<file path="config.mk">
export PLATFORM = ihp-sg13g2
export DESIGN_NAME = counter_param
export DESIGN_NICKNAME = d
export VERILOG_FILES = /design/src/rtl/counter_param.sv
export SDC_FILE = /design/constraint.sdc
export NUM_CORES = 1
export LEC_CHECK = 0
export BUFFER_PORTS_ARGS = -buffer_cell sg13g2_buf_2
export CORE_AREA = 20 20 83 86
export CTS_CLUSTER_SIZE = 7
export DETAILED_ROUTE_END_ITERATION = 10
export DIE_AREA = 0 0 103 106
export GPL_ROUTABILITY_DRIVEN = 0
export SLEW_MARGIN = 20
export SYNTH_ARGS = -nofsm -noshare
export SYNTH_HDL_FRONTEND = slang
export SYNTH_SLANG_ARGS = --single-unit
</file>
<file path="constraint.sdc">
create_clock -name clk -period 1.5 [get_ports clk]
set_input_delay 0.45 -clock clk [delete_from_list [all_inputs] [get_ports clk]]
set_output_delay 0.45 -clock clk [all_outputs]
set_load 0.01 [all_outputs]
</file>
<file path="src/rtl/counter_param.sv">
// counter_param: registered up/down/step/load counter with terminal-count
// flag, per-cycle saturate/wrap selection, sticky overflow flag and a
// saturating count of modulo wraps. Every output comes straight from a flop.
module counter_param #(
  parameter int WIDTH  = 4,  // counter width, >= 2
  parameter int STEP   = 3,  // increment used in mode 2'b10, 1 <= STEP < 2**WIDTH
  parameter int WRAP_W = 4   // width of the wrap-event counter, >= 1
) (
  input  logic              clk,
  input  logic              reset,     // synchronous, active-low
  input  logic              enable,
  input  logic [1:0]        mode,
  input  logic              sat,
  input  logic [WIDTH-1:0]  D,
  output logic [WIDTH-1:0]  Q,
  output logic              rco,
  output logic              load,
  output logic              ovf,
  output logic [WRAP_W-1:0] wrap_cnt
);

  localparam logic [1:0] MODE_UP   = 2'b00;
  localparam logic [1:0] MODE_DOWN = 2'b01;
  localparam logic [1:0] MODE_STEP = 2'b10;
  localparam logic [1:0] MODE_LOAD = 2'b11;

  localparam logic [WIDTH-1:0]  Q_MAX    = '1;
  localparam logic [WIDTH-1:0]  Q_ZERO   = '0;
  localparam logic [WRAP_W-1:0] WRAP_MAX = '1;
  localparam logic [WIDTH:0]    INC_ONE  = (WIDTH+1)'(1);
  localparam logic [WIDTH:0]    INC_STEP = (WIDTH+1)'(STEP);

  logic [WIDTH-1:0]  q_reg, q_next;
  logic              rco_reg, rco_next;
  logic              load_reg, load_next;
  logic              ovf_reg, ovf_next;
  logic [WRAP_W-1:0] wrap_reg, wrap_next;

  logic [WIDTH:0]    inc;
  logic [WIDTH:0]    sum;
  logic              wrap_event;

  // Upward sum one bit wider than Q so the carry out is visible.
  always_comb begin
    inc = (mode == MODE_STEP) ? INC_STEP : INC_ONE;
    sum = {1'b0, q_reg} + inc;
  end

  // Next-state for value and flags; rco/load are pulses that default low.
  always_comb begin
    q_next     = q_reg;
    rco_next   = 1'b0;
    load_next  = 1'b0;
    ovf_next   = ovf_reg;
    wrap_event = 1'b0;

    if (enable) begin
      case (mode)
        MODE_UP, MODE_STEP: begin
          if (sum[WIDTH]) begin
            ovf_next = 1'b1;
            if (sat) begin
              q_next = Q_MAX;
            end else begin
              q_next     = sum[WIDTH-1:0];
              wrap_event = 1'b1;
            end
          end else begin
            q_next = sum[WIDTH-1:0];
          end
          rco_next = (q_next == Q_MAX);
        end
        MODE_DOWN: begin
          if (q_reg == Q_ZERO) begin
            ovf_next = 1'b1;
            if (sat) begin
              q_next = Q_ZERO;
            end else begin
              q_next     = Q_MAX;
              wrap_event = 1'b1;
            end
          end else begin
            q_next = q_reg - 1'b1;
          end
          rco_next = (q_next == Q_ZERO);
        end
        MODE_LOAD: begin
          q_next    = D;
          load_next = 1'b1;
          ovf_next  = 1'b0;
        end
        default: begin
          q_next = q_reg;
        end
      endcase
    end
  end

  // Wrap-event counter sticks at its maximum instead of rolling over.
  always_comb begin
    wrap_next = wrap_reg;
    if (wrap_event && (wrap_reg != WRAP_MAX)) begin
      wrap_next = wrap_reg + 1'b1;
    end
  end

  // State register; reset wins over load, wrap and hold alike.
  always_ff @(posedge clk) begin
    if (!reset) begin
      q_reg    <= '0;
      rco_reg  <= 1'b0;
      load_reg <= 1'b0;
      ovf_reg  <= 1'b0;
      wrap_reg <= '0;
    end else begin
      q_reg    <= q_next;
      rco_reg  <= rco_next;
      load_reg <= load_next;
      ovf_reg  <= ovf_next;
      wrap_reg <= wrap_next;
    end
  end

  assign Q        = q_reg;
  assign rco      = rco_reg;
  assign load     = load_reg;
  assign ovf      = ovf_reg;
  assign wrap_cnt = wrap_reg;

endmodule

</file>
<file path="ihp-sg13g2_excerpts/config.mk">
# From ihp-sg13g2/config.mk (excerpt)
# The design's config.mk overrides what is set with ?=.
export DONT_USE_CELLS += \
sg13g2_lgcp_1 \
sg13g2_sighold \
sg13g2_slgcp_1 \
sg13g2_dfrbp_2
export CORE_MARGIN ?= 17.5
export PLACE_DENSITY ?= 0.65
export MIN_ROUTING_LAYER    ?= Metal2
export MAX_ROUTING_LAYER    ?= Metal5
</file>
<file path="ihp-sg13g2_excerpts/tech.lef">
# From ihp-sg13g2/lef/sg13g2_tech.lef (excerpt)
LAYER Metal1
  TYPE ROUTING ;
  DIRECTION HORIZONTAL ;
  PITCH 0.42 ;
  WIDTH 0.16 ;
END Metal1
LAYER Metal2
  TYPE ROUTING ;
  DIRECTION VERTICAL ;
  PITCH 0.48 ;
  WIDTH 0.20 ;
END Metal2
LAYER Metal3
  TYPE ROUTING ;
  DIRECTION HORIZONTAL ;
  PITCH 0.42 ;
  WIDTH 0.20 ;
END Metal3
LAYER Metal4
  TYPE ROUTING ;
  DIRECTION VERTICAL ;
  PITCH 0.48 ;
  WIDTH 0.20 ;
END Metal4
LAYER Metal5
  TYPE ROUTING ;
  DIRECTION HORIZONTAL ;
  PITCH 0.42 ;
  WIDTH 0.20 ;
END Metal5
# From ihp-sg13g2/lef/sg13g2_stdcell.lef (excerpt)
SITE CoreSite
  CLASS CORE ;
  SIZE 0.48 BY 3.78 ;
END CoreSite
</file>
<file path="ihp-sg13g2_excerpts/setRC.tcl">
# From ihp-sg13g2/setRC.tcl (excerpt)
# kohm/um and pF/um, for estimates until the routed wires are extracted.
set_layer_rc -layer Metal2 -resistance 2.53519E-03 -capacitance 1.69121E-04
set_layer_rc -layer Metal3 -resistance 1.54329E-03 -capacitance 1.82832E-04
set_layer_rc -layer Metal4 -resistance 6.31424E-04 -capacitance 1.66454E-04
set_layer_rc -layer Metal5 -resistance 6.84051E-04 -capacitance 8.57431E-05
set_wire_rc -signal -resistance 2.07259E-03 -capacitance 1.73072E-04
set_wire_rc -clock -resistance 2.48603E-03 -capacitance 1.44812E-04
</file>
<file path="ihp-sg13g2_excerpts/cells.lib">
/* An excerpt, not the whole library; the values are those that the flow read. It holds, for a
   selection of cell families, the type with the most instances after synthesis (run 1). It also
   covers part of the worst setup path after layout (run 1). Delay tables are given for some arcs of
   that path, cut to the rows and columns near its slews and loads. Of an arc's conditions, only
   those that set its delay on the path are kept. Other cells, attributes and tables are omitted. */
/* ihp-sg13g2/lib/sg13g2_stdcell_typ_1p20V_25C.lib */
library (sg13g2_stdcell_typ_1p20V_25C) {
  delay_model : table_lookup;
  capacitive_load_unit (1,pf);
  leakage_power_unit : "1pW";
  time_unit : "1ns";
  voltage_unit : "1V";
  nom_temperature : 25;
  nom_voltage : 1.2;
  operating_conditions (sg13g2_stdcell_typ_1p20V_25C) {
    process : 1;
    temperature : 25;
    voltage : 1.2;
  }
  lu_table_template (TIMING_DELAY_7x7ds1) {
    variable_1 : input_net_transition;
    variable_2 : total_output_net_capacitance;
  }
  cell (sg13g2_a21oi_1) {
    area : 9.072;
    cell_leakage_power : 114.477;
    pin (Y) {
      direction : "output";
      function : "!((A1*A2)+B1)";
    }
    pin (A1) {
      direction : "input";
      capacitance : 0.00301392;
      rise_capacitance : 0.00298592;
      fall_capacitance : 0.00304192;
    }
    pin (A2) {
      direction : "input";
      capacitance : 0.00304949;
      rise_capacitance : 0.00309582;
      fall_capacitance : 0.00300316;
    }
    pin (B1) {
      direction : "input";
      capacitance : 0.00287829;
      rise_capacitance : 0.0029488;
      fall_capacitance : 0.00280779;
    }
  }
  cell (sg13g2_dfrbpq_1) {
    area : 48.9888;
    cell_leakage_power : 510.516;
    pin (Q) {
      direction : "output";
      function : "IQ";
    }
    pin (CLK) {
      direction : "input";
      capacitance : 0.00276968;
      rise_capacitance : 0.00296935;
      fall_capacitance : 0.00253673;
    }
    pin (D) {
      direction : "input";
      capacitance : 0.00141962;
      rise_capacitance : 0.00140953;
      fall_capacitance : 0.00142972;
    }
    pin (RESET_B) {
      direction : "input";
      capacitance : 0.00508666;
      rise_capacitance : 0.00509659;
      fall_capacitance : 0.00507838;
    }
    ff (IQ,IQN) {
      clear : "RESET_B'";
      clocked_on : "CLK";
      next_state : "D";
    }
  }
  cell (sg13g2_nand3_1) {
    area : 9.072;
    cell_leakage_power : 87.1848;
    pin (Y) {
      direction : "output";
      function : "!(A*B*C)";
      timing () {
        related_pin : "C";
        timing_sense : negative_unate;
        timing_type : combinational;
        cell_fall (TIMING_DELAY_7x7ds1) {
          index_1 ("0.0186, 0.0966");
          index_2 ("0.001, 0.0234");
          values ( \
            "0.0571511, 0.192513", \
            "0.0828929, 0.223763" \
          );
        }
      }
    }
    pin (A) {
      direction : "input";
      capacitance : 0.00287977;
      rise_capacitance : 0.00291574;
      fall_capacitance : 0.0028438;
    }
    pin (B) {
      direction : "input";
      capacitance : 0.00300949;
      rise_capacitance : 0.00311491;
      fall_capacitance : 0.00290407;
    }
    pin (C) {
      direction : "input";
      capacitance : 0.00297917;
      rise_capacitance : 0.00310025;
      fall_capacitance : 0.00285809;
    }
  }
  cell (sg13g2_o21ai_1) {
    area : 9.072;
    pin (Y) {
      direction : "output";
      function : "!((A1+A2)*B1)";
      timing () {
        related_pin : "B1";
        timing_sense : negative_unate;
        timing_type : combinational;
        when : "(!A1 * A2)";
        cell_fall (TIMING_DELAY_7x7ds1) {
          index_1 ("0.0186, 0.0966, 0.174");
          index_2 ("0.001, 0.0234, 0.039");
          values ( \
            "0.0305325, 0.125421, 0.189685", \
            "0.0513187, 0.164905, 0.230136", \
            "0.0623565, 0.198658, 0.268314" \
          );
        }
      }
    }
    pin (A1) {
      direction : "input";
      capacitance : 0.00337155;
      rise_capacitance : 0.00346418;
      fall_capacitance : 0.00327892;
    }
    pin (A2) {
      direction : "input";
      capacitance : 0.0033406;
      rise_capacitance : 0.00352754;
      fall_capacitance : 0.00315366;
    }
    pin (B1) {
      direction : "input";
      capacitance : 0.00320963;
      rise_capacitance : 0.00329962;
      fall_capacitance : 0.00311964;
    }
  }
  cell (sg13g2_or4_1) {
    area : 14.5152;
    pin (X) {
      direction : "output";
      function : "(A+B+C+D)";
      timing () {
        related_pin : "D";
        timing_sense : positive_unate;
        timing_type : combinational;
        cell_rise (TIMING_DELAY_7x7ds1) {
          index_1 ("0.0186, 0.0966");
          index_2 ("0.001, 0.0234");
          values ( \
            "0.0574762, 0.123888", \
            "0.0945454, 0.161884" \
          );
        }
      }
    }
    pin (A) {
      direction : "input";
      capacitance : 0.00258785;
      rise_capacitance : 0.00260102;
      fall_capacitance : 0.00257468;
    }
    pin (B) {
      direction : "input";
      capacitance : 0.00249715;
      rise_capacitance : 0.00253225;
      fall_capacitance : 0.00246206;
    }
    pin (C) {
      direction : "input";
      capacitance : 0.00246439;
      rise_capacitance : 0.00251537;
      fall_capacitance : 0.00241342;
    }
    pin (D) {
      direction : "input";
      capacitance : 0.00238229;
      rise_capacitance : 0.00248657;
      fall_capacitance : 0.00227801;
    }
  }
  cell (sg13g2_xor2_1) {
    area : 14.5152;
    pin (X) {
      direction : "output";
      function : "(A^B)";
      timing () {
        related_pin : "B";
        timing_sense : positive_unate;
        timing_type : combinational;
        when : "!A";
        cell_rise (TIMING_DELAY_7x7ds1) {
          index_1 ("0.0966, 0.174");
          index_2 ("0.001, 0.0234");
          values ( \
            "0.106176, 0.236836", \
            "0.127468, 0.258204" \
          );
        }
      }
    }
    pin (A) {
      direction : "input";
      capacitance : 0.00574527;
      rise_capacitance : 0.00581365;
      fall_capacitance : 0.00567688;
    }
    pin (B) {
      direction : "input";
      capacitance : 0.00513561;
      rise_capacitance : 0.00521677;
      fall_capacitance : 0.00505445;
    }
  }
}
</file>
Use of the excerpt's cells after synthesis (run 1)
cells by type
  library cell      number  area of all instances (um^2)
  dfrbpq_1          11      538.9
  a21oi_1           11      99.8
  nand3_1           11      99.8
  o21ai_1           10      90.7
  or4_1             3       43.5
  xor2_1            1       14.5
  other types (21)  74      736.6
  all cells         121     1623.8

Worst setup path after layout (run 1), arc by arc
Extracted parasitics: loads include the wires, and delays are computed at the effective capacitance, not at the whole load.

launch
  path kind = input port to flip-flop
  input arrival = 0.4500 ns

arcs
  library cell  pins     edges         wire delay to the input (ns)  input slew (ns)  load (pF)  cell delay (ns)  output arrival (ns)
  buf_2         A -> X   rise -> rise  0.0000                        0.0001           0.0234     0.0812           0.5312
  buf_1         A -> X   rise -> rise  0.0002                        0.0567           0.0206     0.1234           0.6549
  buf_1         A -> X   rise -> rise  0.0001                        0.0912           0.0311     0.1681           0.8231
  xor2_1        B -> X   rise -> rise  0.0003                        0.1327           0.0045     0.1365           0.9599
  nand3_1       C -> Y   rise -> fall  0.0000                        0.0743           0.0049     0.0995           1.0594
  a22oi_1       B1 -> Y  fall -> rise  0.0000                        0.0804           0.0037     0.0975           1.1570
  or4_1         D -> X   rise -> rise  0.0000                        0.0781           0.0051     0.0981           1.2551
  o21ai_1       B1 -> Y  rise -> fall  0.0000                        0.0367           0.0034     0.0458           1.3009

at the end point
  arrival = 1.3009 ns
  required time = 1.5503 ns
  slack = 0.2494 ns

==> impl_results.md, run 1 <==
* Critical path peak fanout at 7
* Worst hold-check path type: flip-flop to flip-flop
* Vias in the first global route at 915
* Crit path from: mode[1]
* Die Span Y at 106 um
* Worst-Skew Late Latency at 0.17 ns
* Vias/cell at 5.92
* IO Port Bufs at 20
* Synthesized flop and latch total at 11
* Pins over their fanout limit at 0
* Slew Viols, Final at 0
* DIE AREA at 10900 um2
* Initial antenna violation count at 0
* WL Metal2 at 1.95 mm
* CTS tree: built
* CP startpoint kind: primary input
* Type of destination of the critical path: flip-flop
* CTS clock-pin slew for the worst setup and hold paths at 0.06 ns
* Design area at 1860 um2
* Worst slew margin at 0.898
* Global-route wire length before repair at 5.53 mm
* Crit path to: Q[1]$_SDFFE_PN0P_
* Power Density at 346 nW/um2
* Root Buffer Master: buf_2
* Drt pass-1 iters at 4
* Gr usage total at 0.0454
* Critical path buffers and inverters at 3
* Row count at 16
* Final Skew at 0.00271 ns
* ANT nets after route at 0
* Final count of negative-setup-slack endpoints at 0
* CTS-repair resized insts at 0
* Run status: completed
* Core Footprint at 3770 um2
* Metal3 wire len at 1.30 mm
* Critical Path RT at 1.55 ns
* Io pins at 21
* Vias at 912
* DP Area at 1830 um2
* Wire length on Metal4 at 94 um
* Worst Hold Slack at 0.344 ns
* Residual DRC at 0
* Final worst path period share at 0.834
* CP dominant cell by count: buf_1
* Crit path largest cell delay at 0.17 ns
* Most area-consuming cells after synthesis: dfrbpq_1 (33%), a21oi_1 (6.1%), nand3_1 (6.1%)
* Total CTS buffers at 3
* Area share of the leading cell type in the synthesized netlist at 0.332
* DIE WIDTH at 103 um
* Reg-to-reg endpoint: wrap_cnt[2]$_SDFFE_PN0P_
* Initial Utilization at 0.430
* Peak supply drop at 0.00156 V
* Highest Clock Rate at 0.800 GHz
* CP max-delay cell: buf_1
* WP depth at 8
* Pleak at 121 nW
* FILL cells at 254
* ANT cells at 0
* Share of cells above drive strength 1 at 0.149
* Routed len/inst at 21.7 um
* Reg2Reg Setup Slack at 0.33 ns
* TritonCTS Sinks at 11
* Post-CTS Setup Repair Bufs at 0
* Ys Warns at 1
* Mapped Cells at 121
* Max-cap violation count at 0
* Final #Nets at 165
* Clock period minus worst slack at 1.25 ns
* Measured slew at the worst slew-check pin at 0.255 ns
* Largest net degree at the start of global routing at 9
* CP cell instances: buf_2 -> buf_1 -> buf_1 -> xor2_1 -> nand3_1 -> a22oi_1 -> or4_1 -> o21ai_1
* Kind of critical path: primary input to flip-flop
* Tap Cells at 0
* GRT overflow at 0
* Final TNS setup at 0 ns
* HPWL after DPL at 2.72 mm
* Cts hold-fix bufs at 0
* Crit path arrival time at 1.30 ns
* RSZ-0062 raised after global routing: false
* Cell taking the most area after synthesis: dfrbpq_1
* Area delta synth->final at 14.5%
* Bufs on Longest Clock Path at 2
* Cell family with most CP delay: buffers and inverters
* H-tree lvl count at 1
* Reg2reg path depth at 5
* Netlist Area Pre-Place at 1620 um2
* WL final at 3.34 mm
* Number of library cell types mapped by synthesis at 27
* Post-synthesis sequential area ratio at 0.332
* RR Startpoint: Q[3]$_SDFFE_PN0P_
* Syn Area/Cell at 13.4 um2
* DRT iter0 DRCs at 81
* Final-report hold violation count at 0
==> cell families (layout without fill, tap and decap cells) <==
kind of cell,count (synthesis),after routing,synth area share
AO/OA/AOI/OAI,32,32,0.204
XOR/XNOR,1,1,0.00894
buffers and inverters,18,41,0.0994
flip-flops,11,11,0.332
multiplexers,1,1,0.0112
other,1,11,0.00447
AND/OR/NAND/NOR,57,57,0.340
==> cell usage after synthesis <==
| master | instances |
|---|---|
| buf_1 | 6 |
| and4_1 | 4 |
| buf_8 | 2 |
| nand3_1 | 11 |
| nor2b_1 | 4 |
| or4_1 | 3 |
| xor2_1 | 1 |
| and3_1 | 2 |
| nor3_1 | 2 |
| tiehi | 1 |
| a21oi_1 | 11 |
| a22oi_1 | 2 |
| nand4_1 | 3 |
| nand2b_1 | 2 |
| inv_1 | 7 |
| nor2_1 | 8 |
| nand2_1 | 9 |
| or2_1 | 2 |
| dfrbpq_1 | 11 |
| a221oi_1 | 3 |
| o21ai_1 | 10 |
| buf_4 | 1 |
| nand3b_1 | 4 |
| buf_2 | 2 |
| mux2_1 | 1 |
| and2_1 | 3 |
| a21o_1 | 6 |
==> final cells by class <==
class	instances	area (um2)	share of cell area
multi-input cells	91	916	0.493
inverters	7	38.1	0.0205
tie cells	11	79.8	0.0429
clock inverters	1	5.44	0.00293
repair buffers	30	254	0.137
clock buffers	3	27.2	0.0146
flip-flops and latches	11	539	0.290
==> tightest hold or removal path, cell delays in order, from the launching register on <==
cell and delay [ns]:
dfrbpq_1 0.22, a21oi_1 0.06, nor2_1 0.03
==> worst min path at each step <==
stage | start | endpoint | slack [ns] | depth (start not counted)
after detailed placement | wrap_cnt[3]$_SDFFE_PN0P_ | wrap_cnt[3]$_SDFFE_PN0P_ | 0.33 | 2
after global placement | wrap_cnt[3]$_SDFFE_PN0P_ | wrap_cnt[3]$_SDFFE_PN0P_ | 0.32 | 2
after floorplan | wrap_cnt[3]$_SDFFE_PN0P_ | wrap_cnt[3]$_SDFFE_PN0P_ | 0.32 | 2
after global routing | wrap_cnt[3]$_SDFFE_PN0P_ | wrap_cnt[3]$_SDFFE_PN0P_ | 0.37 | 2
final | wrap_cnt[3]$_SDFFE_PN0P_ | wrap_cnt[3]$_SDFFE_PN0P_ | 0.34 | 2
after CTS | wrap_cnt[3]$_SDFFE_PN0P_ | wrap_cnt[3]$_SDFFE_PN0P_ | 0.35 | 2
==> placed cells by master (no fill, tap or decap), types with 6 or more instances in the layout <==
master	n
nand2_1	9
inv_1	8
a21o_1	6
dfrbpq_1	11
nand3_1	11
buf_1	10
buf_2	23
o21ai_1	10
a21oi_1	11
nor2_1	8
tiehi	11
==> metal layers <==
metal,track usage,vias up,part of all wire
Metal1,-,492,-
Metal2,0.128,397,0.58
Metal3,0.0635,23,0.39
Metal4,0,0,0.028
Metal5,0,-,0
==> through the flow <==
| step | worst slack [ns] | util | instances | total power (W) |
|---|---|---|---|---|
| after floorplan | 0.170 | - | 131 | 0.000518 |
| after global placement | 0.129 | 0.484 | 150 | 0.000544 |
| after detailed placement | 0.0689 | 0.484 | 150 | 0.000546 |
| after CTS | 0.258 | 0.493 | 154 | 0.000648 |
| after global routing | 0.166 | 0.493 | 154 | 0.000676 |
| final | 0.249 | 0.493 | 154 | 0.000643 |
==> power by group <==
group / switching (W) / total (W) / internal, W
Clock: 0.0000614 / 0.000104 / 0.0000420
Sequential: 0.00000991 / 0.000418 / 0.000409
Combinational: 0.0000700 / 0.000121 / 0.0000512
Total: 0.000141 / 0.000643 / 0.000502
Power figures use the tool's default switching activity.
==> run 2, diff against run 1 <==
- PLACE_DENSITY: not set -> 0.65
- clock period: 1.5 -> 1.1 ns (I/O delays scaled with it)
==> run 2 against run 1 <==
  * The flow now finishes with violations (negative setup slack)
  * Largest power group unchanged
  * Worst hold slack got worse by 0.0069 ns
  * Critical path type unchanged
  * Sequential share of layout area decreased by 2.3 points
  * Global-route usage about the same
  * Setup slack got worse by 0.26 ns
  * Clock power increased by 35%
  * Cell count increased by 12%
  * First-iteration DRC count increased by 49%
==> impl_results.md, run 2 (synthesis results as in run 1) <==
* Run status: finished with violations
* Failing checks: negative setup slack
* Share of cells above drive strength 1 at 0.215
* Area delta synth->final at 25.3%
* Gr usage total at 0.0449
* Commonest non-fill, non-tap cells in the layout: buf_2 (29), buf_1 (21), tiehi (11), nand3_1 (11), o21ai_1 (10)
* Post-Place Setup Slack at -0.177 ns
* Bufs on Longest Clock Path at 2
* Kind of critical path: primary input to flip-flop
* Highest Clock Rate at 0.903 GHz
* Final WS setup at -0.00731 ns
* Final TNS setup at -0.00731 ns
* Tap Cells at 0
* IO Port Bufs at 20
* Total CTS buffers at 3
* H-tree lvl count at 1
* DIE AREA at 10900 um2
* Initial antenna violation count at 0
* Final worst path period share at 1.01
* Critical Path RT at 1.12 ns
* GRT overflow at 0
* Type of destination of the critical path: flip-flop
* Vias in the first global route at 973
* Critical path peak fanout at 7
* Cts hold-fix bufs at 0
* CTS clock-pin slew for the worst setup and hold paths at 0.06 ns
* Max-cap violation count at 0
* DP Cell Count at 167
* Clock period minus worst slack at 1.11 ns
* Final Non-Filler Cells at 172
* Final #Nets at 183
* Root Buffer Master: buf_2
* Pleak at 117 nW
* DIE WIDTH at 103 um
* Global-route wire length before repair at 5.64 mm
* Worst hold-check path type: flip-flop to flip-flop
* Final-report hold violation count at 0
* Reg2Reg Setup Slack at 0.01 ns
* Power Density at 444 nW/um2
* Residual DRC at 0
* Critical path buffers and inverters at 2
* WL final at 3.52 mm
* RSZ-0062 raised after global routing: true
* TritonCTS Sinks at 11
* Pins over their fanout limit at 0
* DRT iter0 DRCs at 121
* FILL cells at 227
* Crit path arrival time at 1.13 ns
* Vias at 1004
* Worst Hold Slack at 0.337 ns
* Final Skew at 0.00192 ns
* Worst-Skew Late Latency at 0.16 ns
* Worst slew margin at 0.884
* Measured slew at the worst slew-check pin at 0.291 ns
* Largest net degree at the start of global routing at 9
* Io pins at 21
* Routed len/inst at 20.5 um
* Slew Viols, Final at 0
* Row count at 16
* Peak supply drop at 0.00598 V
* Drt pass-1 iters at 4
* Storage cell area at 543 um2
* Initial Utilization at 0.430
* Crit path largest cell delay at 0.27 ns
* Final count of negative-setup-slack endpoints at 1
* CP startpoint kind: primary input
* Power, Total at 0.000904 W
* Multi-input logic area at 938 um2
* CP max-delay cell: nand4_1
* Die Span Y at 106 um
* Commonest non-fill, non-tap cell in the layout: buf_2
* Cell family with most CP delay: simple AND/OR/NAND/NOR gates
* CTS tree: built
* CP cell instances: buf_2 -> nand2b_1 -> or4_1 -> nand4_1 -> buf_1 -> a221oi_1
* ANT nets after route at 0
* Core Footprint at 3770 um2
* ANT cells at 0
* Vias/cell at 5.84
* HPWL after DPL at 2.82 mm
## run 2: cell count changes in the layout (fill, tap and decap cells not counted), moves of 2 or more
cell,previous run,this run
buf_1,10,21
a21oi_1,11,9
dfrbpq_1,11,9
dfrbpq_2,0,2
a21oi_2,0,2
buf_2,23,29
## run 2: final timing paths
path                                                from                        to  cells after the start
worst max-delay path                             mode[1]  wrap_cnt[2]$_SDFFE_PN0P_                      6
worst min register to register  wrap_cnt[3]$_SDFFE_PN0P_  wrap_cnt[3]$_SDFFE_PN0P_                      2
worst max register to register         Q[3]$_SDFFE_PN0P_  wrap_cnt[2]$_SDFFE_PN0P_                      5
worst min-delay path            wrap_cnt[3]$_SDFFE_PN0P_  wrap_cnt[3]$_SDFFE_PN0P_                      2
## run 2: per-stage QoR
step           utilization  cell area [um2]
6_report             0.539             2030
3_3_place_gp         0.521             1970
5_1_grt              0.539             2030
3_5_place_dp         0.521             1970
4_1_cts              0.530             2000
2_1_floorplan            -             1720
## run 2: power by group
group	total (W)	internal [W]	switching (W)
sequential	0.000567	0.000559	0.00000786
clock	0.000140	0.0000572	0.0000827
combinational	0.000197	0.0000889	0.000108
total	0.000904	0.000705	0.000198
## run 2: final cells by class
class | count | area share
Clock buffer | 3 | 0.0134
Clock inverter | 1 | 0.00268
Inverter | 7 | 0.0187
Multi-Input combinational cell | 91 | 0.461
Sequential cell | 11 | 0.267
Tie cell | 11 | 0.0393
Timing Repair Buffer | 48 | 0.198
## run 2: what timing repair did
item	CTS	global route
endpoints found under the setup margin	1	8
pin swaps	0	6
gates cloned	0	0
endpoints found under the hold margin	0	0
resized for setup	1	7
setup buffers	0	1
## run 2: worst register-to-register path, delay by kind of cell, from the launching register on
kind | cells | stage delay, ns
and+or+nand+nor | 3 | 0.47
DFF | 1 | 0.20
buffers and inverters | 1 | 0.13
AOI/OAI and AO/OA | 1 | 0.14
## run 2: layer usage
layer / up-vias / wire (um) / GRT usage / part of all wire
Metal1: 530 / - / - / -
Metal2: 434 / 1980 / 0.134 / 0.56
Metal3: 40 / 1320 / 0.0576 / 0.37
Metal4: 0 / 225 / 0 / 0.064
Metal5: - / 0 / 0 / 0
==> run 3, diff against run 2 <==
- PLACE_DENSITY: 0.65 -> 0.71
==> run 3 against run 2 <==
  * The run now ends clean
  * Setup slack better by 0.023 ns
  * Sequential power barely moved
  * Clock skew fell by 0.0016 ns
  * Routed wire length is 0.68% lower
==> impl_results.md, run 3 (synthesis results as in run 1) <==
* HPWL after DPL at 2.88 mm
* Commonest non-fill, non-tap cell in the layout: buf_2
* CP startpoint kind: primary input
* Power Density at 442 nW/um2
* TritonCTS Sinks at 11
* IO Port Bufs at 20
* Root Buffer Master: buf_2
* DIE AREA at 10900 um2
* ANT cells at 0
* Global-route wire length before repair at 5.62 mm
* Clock period minus worst slack at 1.08 ns
* Worst Hold Slack at 0.327 ns
* CP max-delay cell: nand4_1
* Final-report hold violation count at 0
* Clock network fraction of design power at 0.153
* WL final at 3.50 mm
* Vias at 993
* Type of destination of the critical path: flip-flop
* DIE WIDTH at 103 um
* Run status: completed
* Gr usage total at 0.0452
* Final #Nets at 187
* FILL cells at 233
* CP dominant cell by count: buf_2
* Area delta synth->final at 26.9%
* Kind of critical path: primary input to flip-flop
* Cts hold-fix bufs at 0
* Final count of negative-setup-slack endpoints at 0
* Metal3 wire len at 1.43 mm
* Multi-input logic area at 938 um2
* Total CTS buffers at 3
* CP cell instances: buf_2 -> nand2b_2 -> or4_1 -> nand4_1 -> buf_2 -> buf_2 -> a21oi_2 -> nor2_1
* Crit path arrival time at 1.14 ns
* Pins over their fanout limit at 0
* Critical Path RT at 1.15 ns
* RSZ-0062 raised after global routing: true
* Highest Clock Rate at 0.923 GHz
* Slew Viols, Final at 0
* Final worst path period share at 0.985
* CTS clock-pin slew for the worst setup and hold paths at 0.06 ns
* Commonest non-fill, non-tap cells in the layout: buf_2 (32), buf_1 (23), tiehi (11), nand3_1 (11)
* Pint at 0.000709 W
* Bufs on Longest Clock Path at 2
* Final Skew at 0.000356 ns
* H-tree lvl count at 1
* Io pins at 21
* Wire length on Metal4 at 82 um
* Crit path largest cell delay at 0.24 ns
* WL Metal2 at 1.98 mm
* Measured slew at the worst slew-check pin at 0.259 ns
* Die Span Y at 106 um
* Pleak at 114 nW
* Core Footprint at 3770 um2
* Routed len/inst at 19.9 um
* Worst-Skew Late Latency at 0.16 ns
* Net switching power at 0.000201 W
* Largest net degree at the start of global routing at 9
* Worst slew margin at 0.897
* Initial antenna violation count at 0
* Storage cell area at 543 um2
* Combinational share of power at 0.224
* Final Non-Filler Cells at 176
* Vias/cell at 5.64
* DP Cell Count at 168
* ANT nets after route at 0
* Row count at 16
* DRT iter0 DRCs at 80
* Drt pass-1 iters at 4
* Vias in the first global route at 949
* Tap Cells at 0
* Residual DRC at 0
* Max-cap violation count at 0
* Critical path peak fanout at 6
* Initial Utilization at 0.430
* Sequential share of power at 0.623
* GRT overflow at 0
* Switching share of total power at 0.221
* Worst hold-check path type: flip-flop to flip-flop
* Share of cells above drive strength 1 at 0.222
* CTS tree: built
* Peak supply drop at 0.00287 V
## run 3: cell types whose count changed in the layout (fill, tap and decap cells not counted), sizes merged
cell | previous run | this run
buf | 51 | 55
## run 3: metrics by stage
stage	util	setup WS, ns	power (W)	TNS [ns]	instance area [um2]
floorplan	-	-0.0324	0.000714	-0.0324	1720
global placement	0.523	-0.130	0.000761	-0.670	1970
detailed placement	0.523	-0.169	0.000766	-1.00	1970
CTS	0.531	0.0205	0.000905	0	2000
global route	0.546	-0.0657	0.000954	-0.173	2060
finish	0.546	0.0160	0.000910	0	2060
## run 3: power groups by stage
stage | clock [W] | sequential [W] | combinational (W)
after floorplan | 0 | 0.000577 | 0.000137
after global routing | 0.000163 | 0.000566 | 0.000226
final | 0.000139 | 0.000567 | 0.000204
after CTS | 0.000149 | 0.000565 | 0.000191
after global placement | 0 | 0.000576 | 0.000185
after detailed placement | 0 | 0.000576 | 0.000189
## run 3: worst paths after layout
check	cells past startpoint	from	end	slack, ns
hold / removal	2	wrap_cnt[3]$_SDFFE_PN0P_	wrap_cnt[3]$_SDFFE_PN0P_	0.33
setup / recovery	8	mode[1]	wrap_cnt[3]$_SDFFE_PN0P_	0.02
setup reg to reg	8	Q[1]$_SDFFE_PN0P_	wrap_cnt[3]$_SDFFE_PN0P_	0.02
hold reg to reg	2	wrap_cnt[3]$_SDFFE_PN0P_	wrap_cnt[3]$_SDFFE_PN0P_	0.33
## run 3: metal layers
| metal | vias up | global-route usage | share of wire |
|---|---|---|---|
| Metal4 | 0 | 0 | 0.023 |
| Metal3 | 16 | 0.0635 | 0.41 |
| Metal5 | - | 0 | 0 |
| Metal1 | 536 | - | - |
| Metal2 | 441 | 0.127 | 0.57 |
## run 3: area by class of cell
cell class | count | area share
multi-input cells | 91 | 0.455
flip-flops and latches | 11 | 0.263
repair buffers | 52 | 0.209
tie cells | 11 | 0.0387
inverters | 7 | 0.0185
clock buffers | 3 | 0.0132
clock inverters | 1 | 0.00264
## run 3: critical path: cells and delay by family
family / cells / cell delay [ns]
simple gates: 4 / 0.45
buf+inv: 3 / 0.30
compound gates: 1 / 0.05
## run 3: what timing repair did
action / 4_1_cts / 5_1_grt
gates resized for setup: 0 / 9
pin swaps: 2 / 10
hold endpoints to repair: 0 / 0
setup buffers: 1 / 4
setup endpoints to repair: 1 / 6
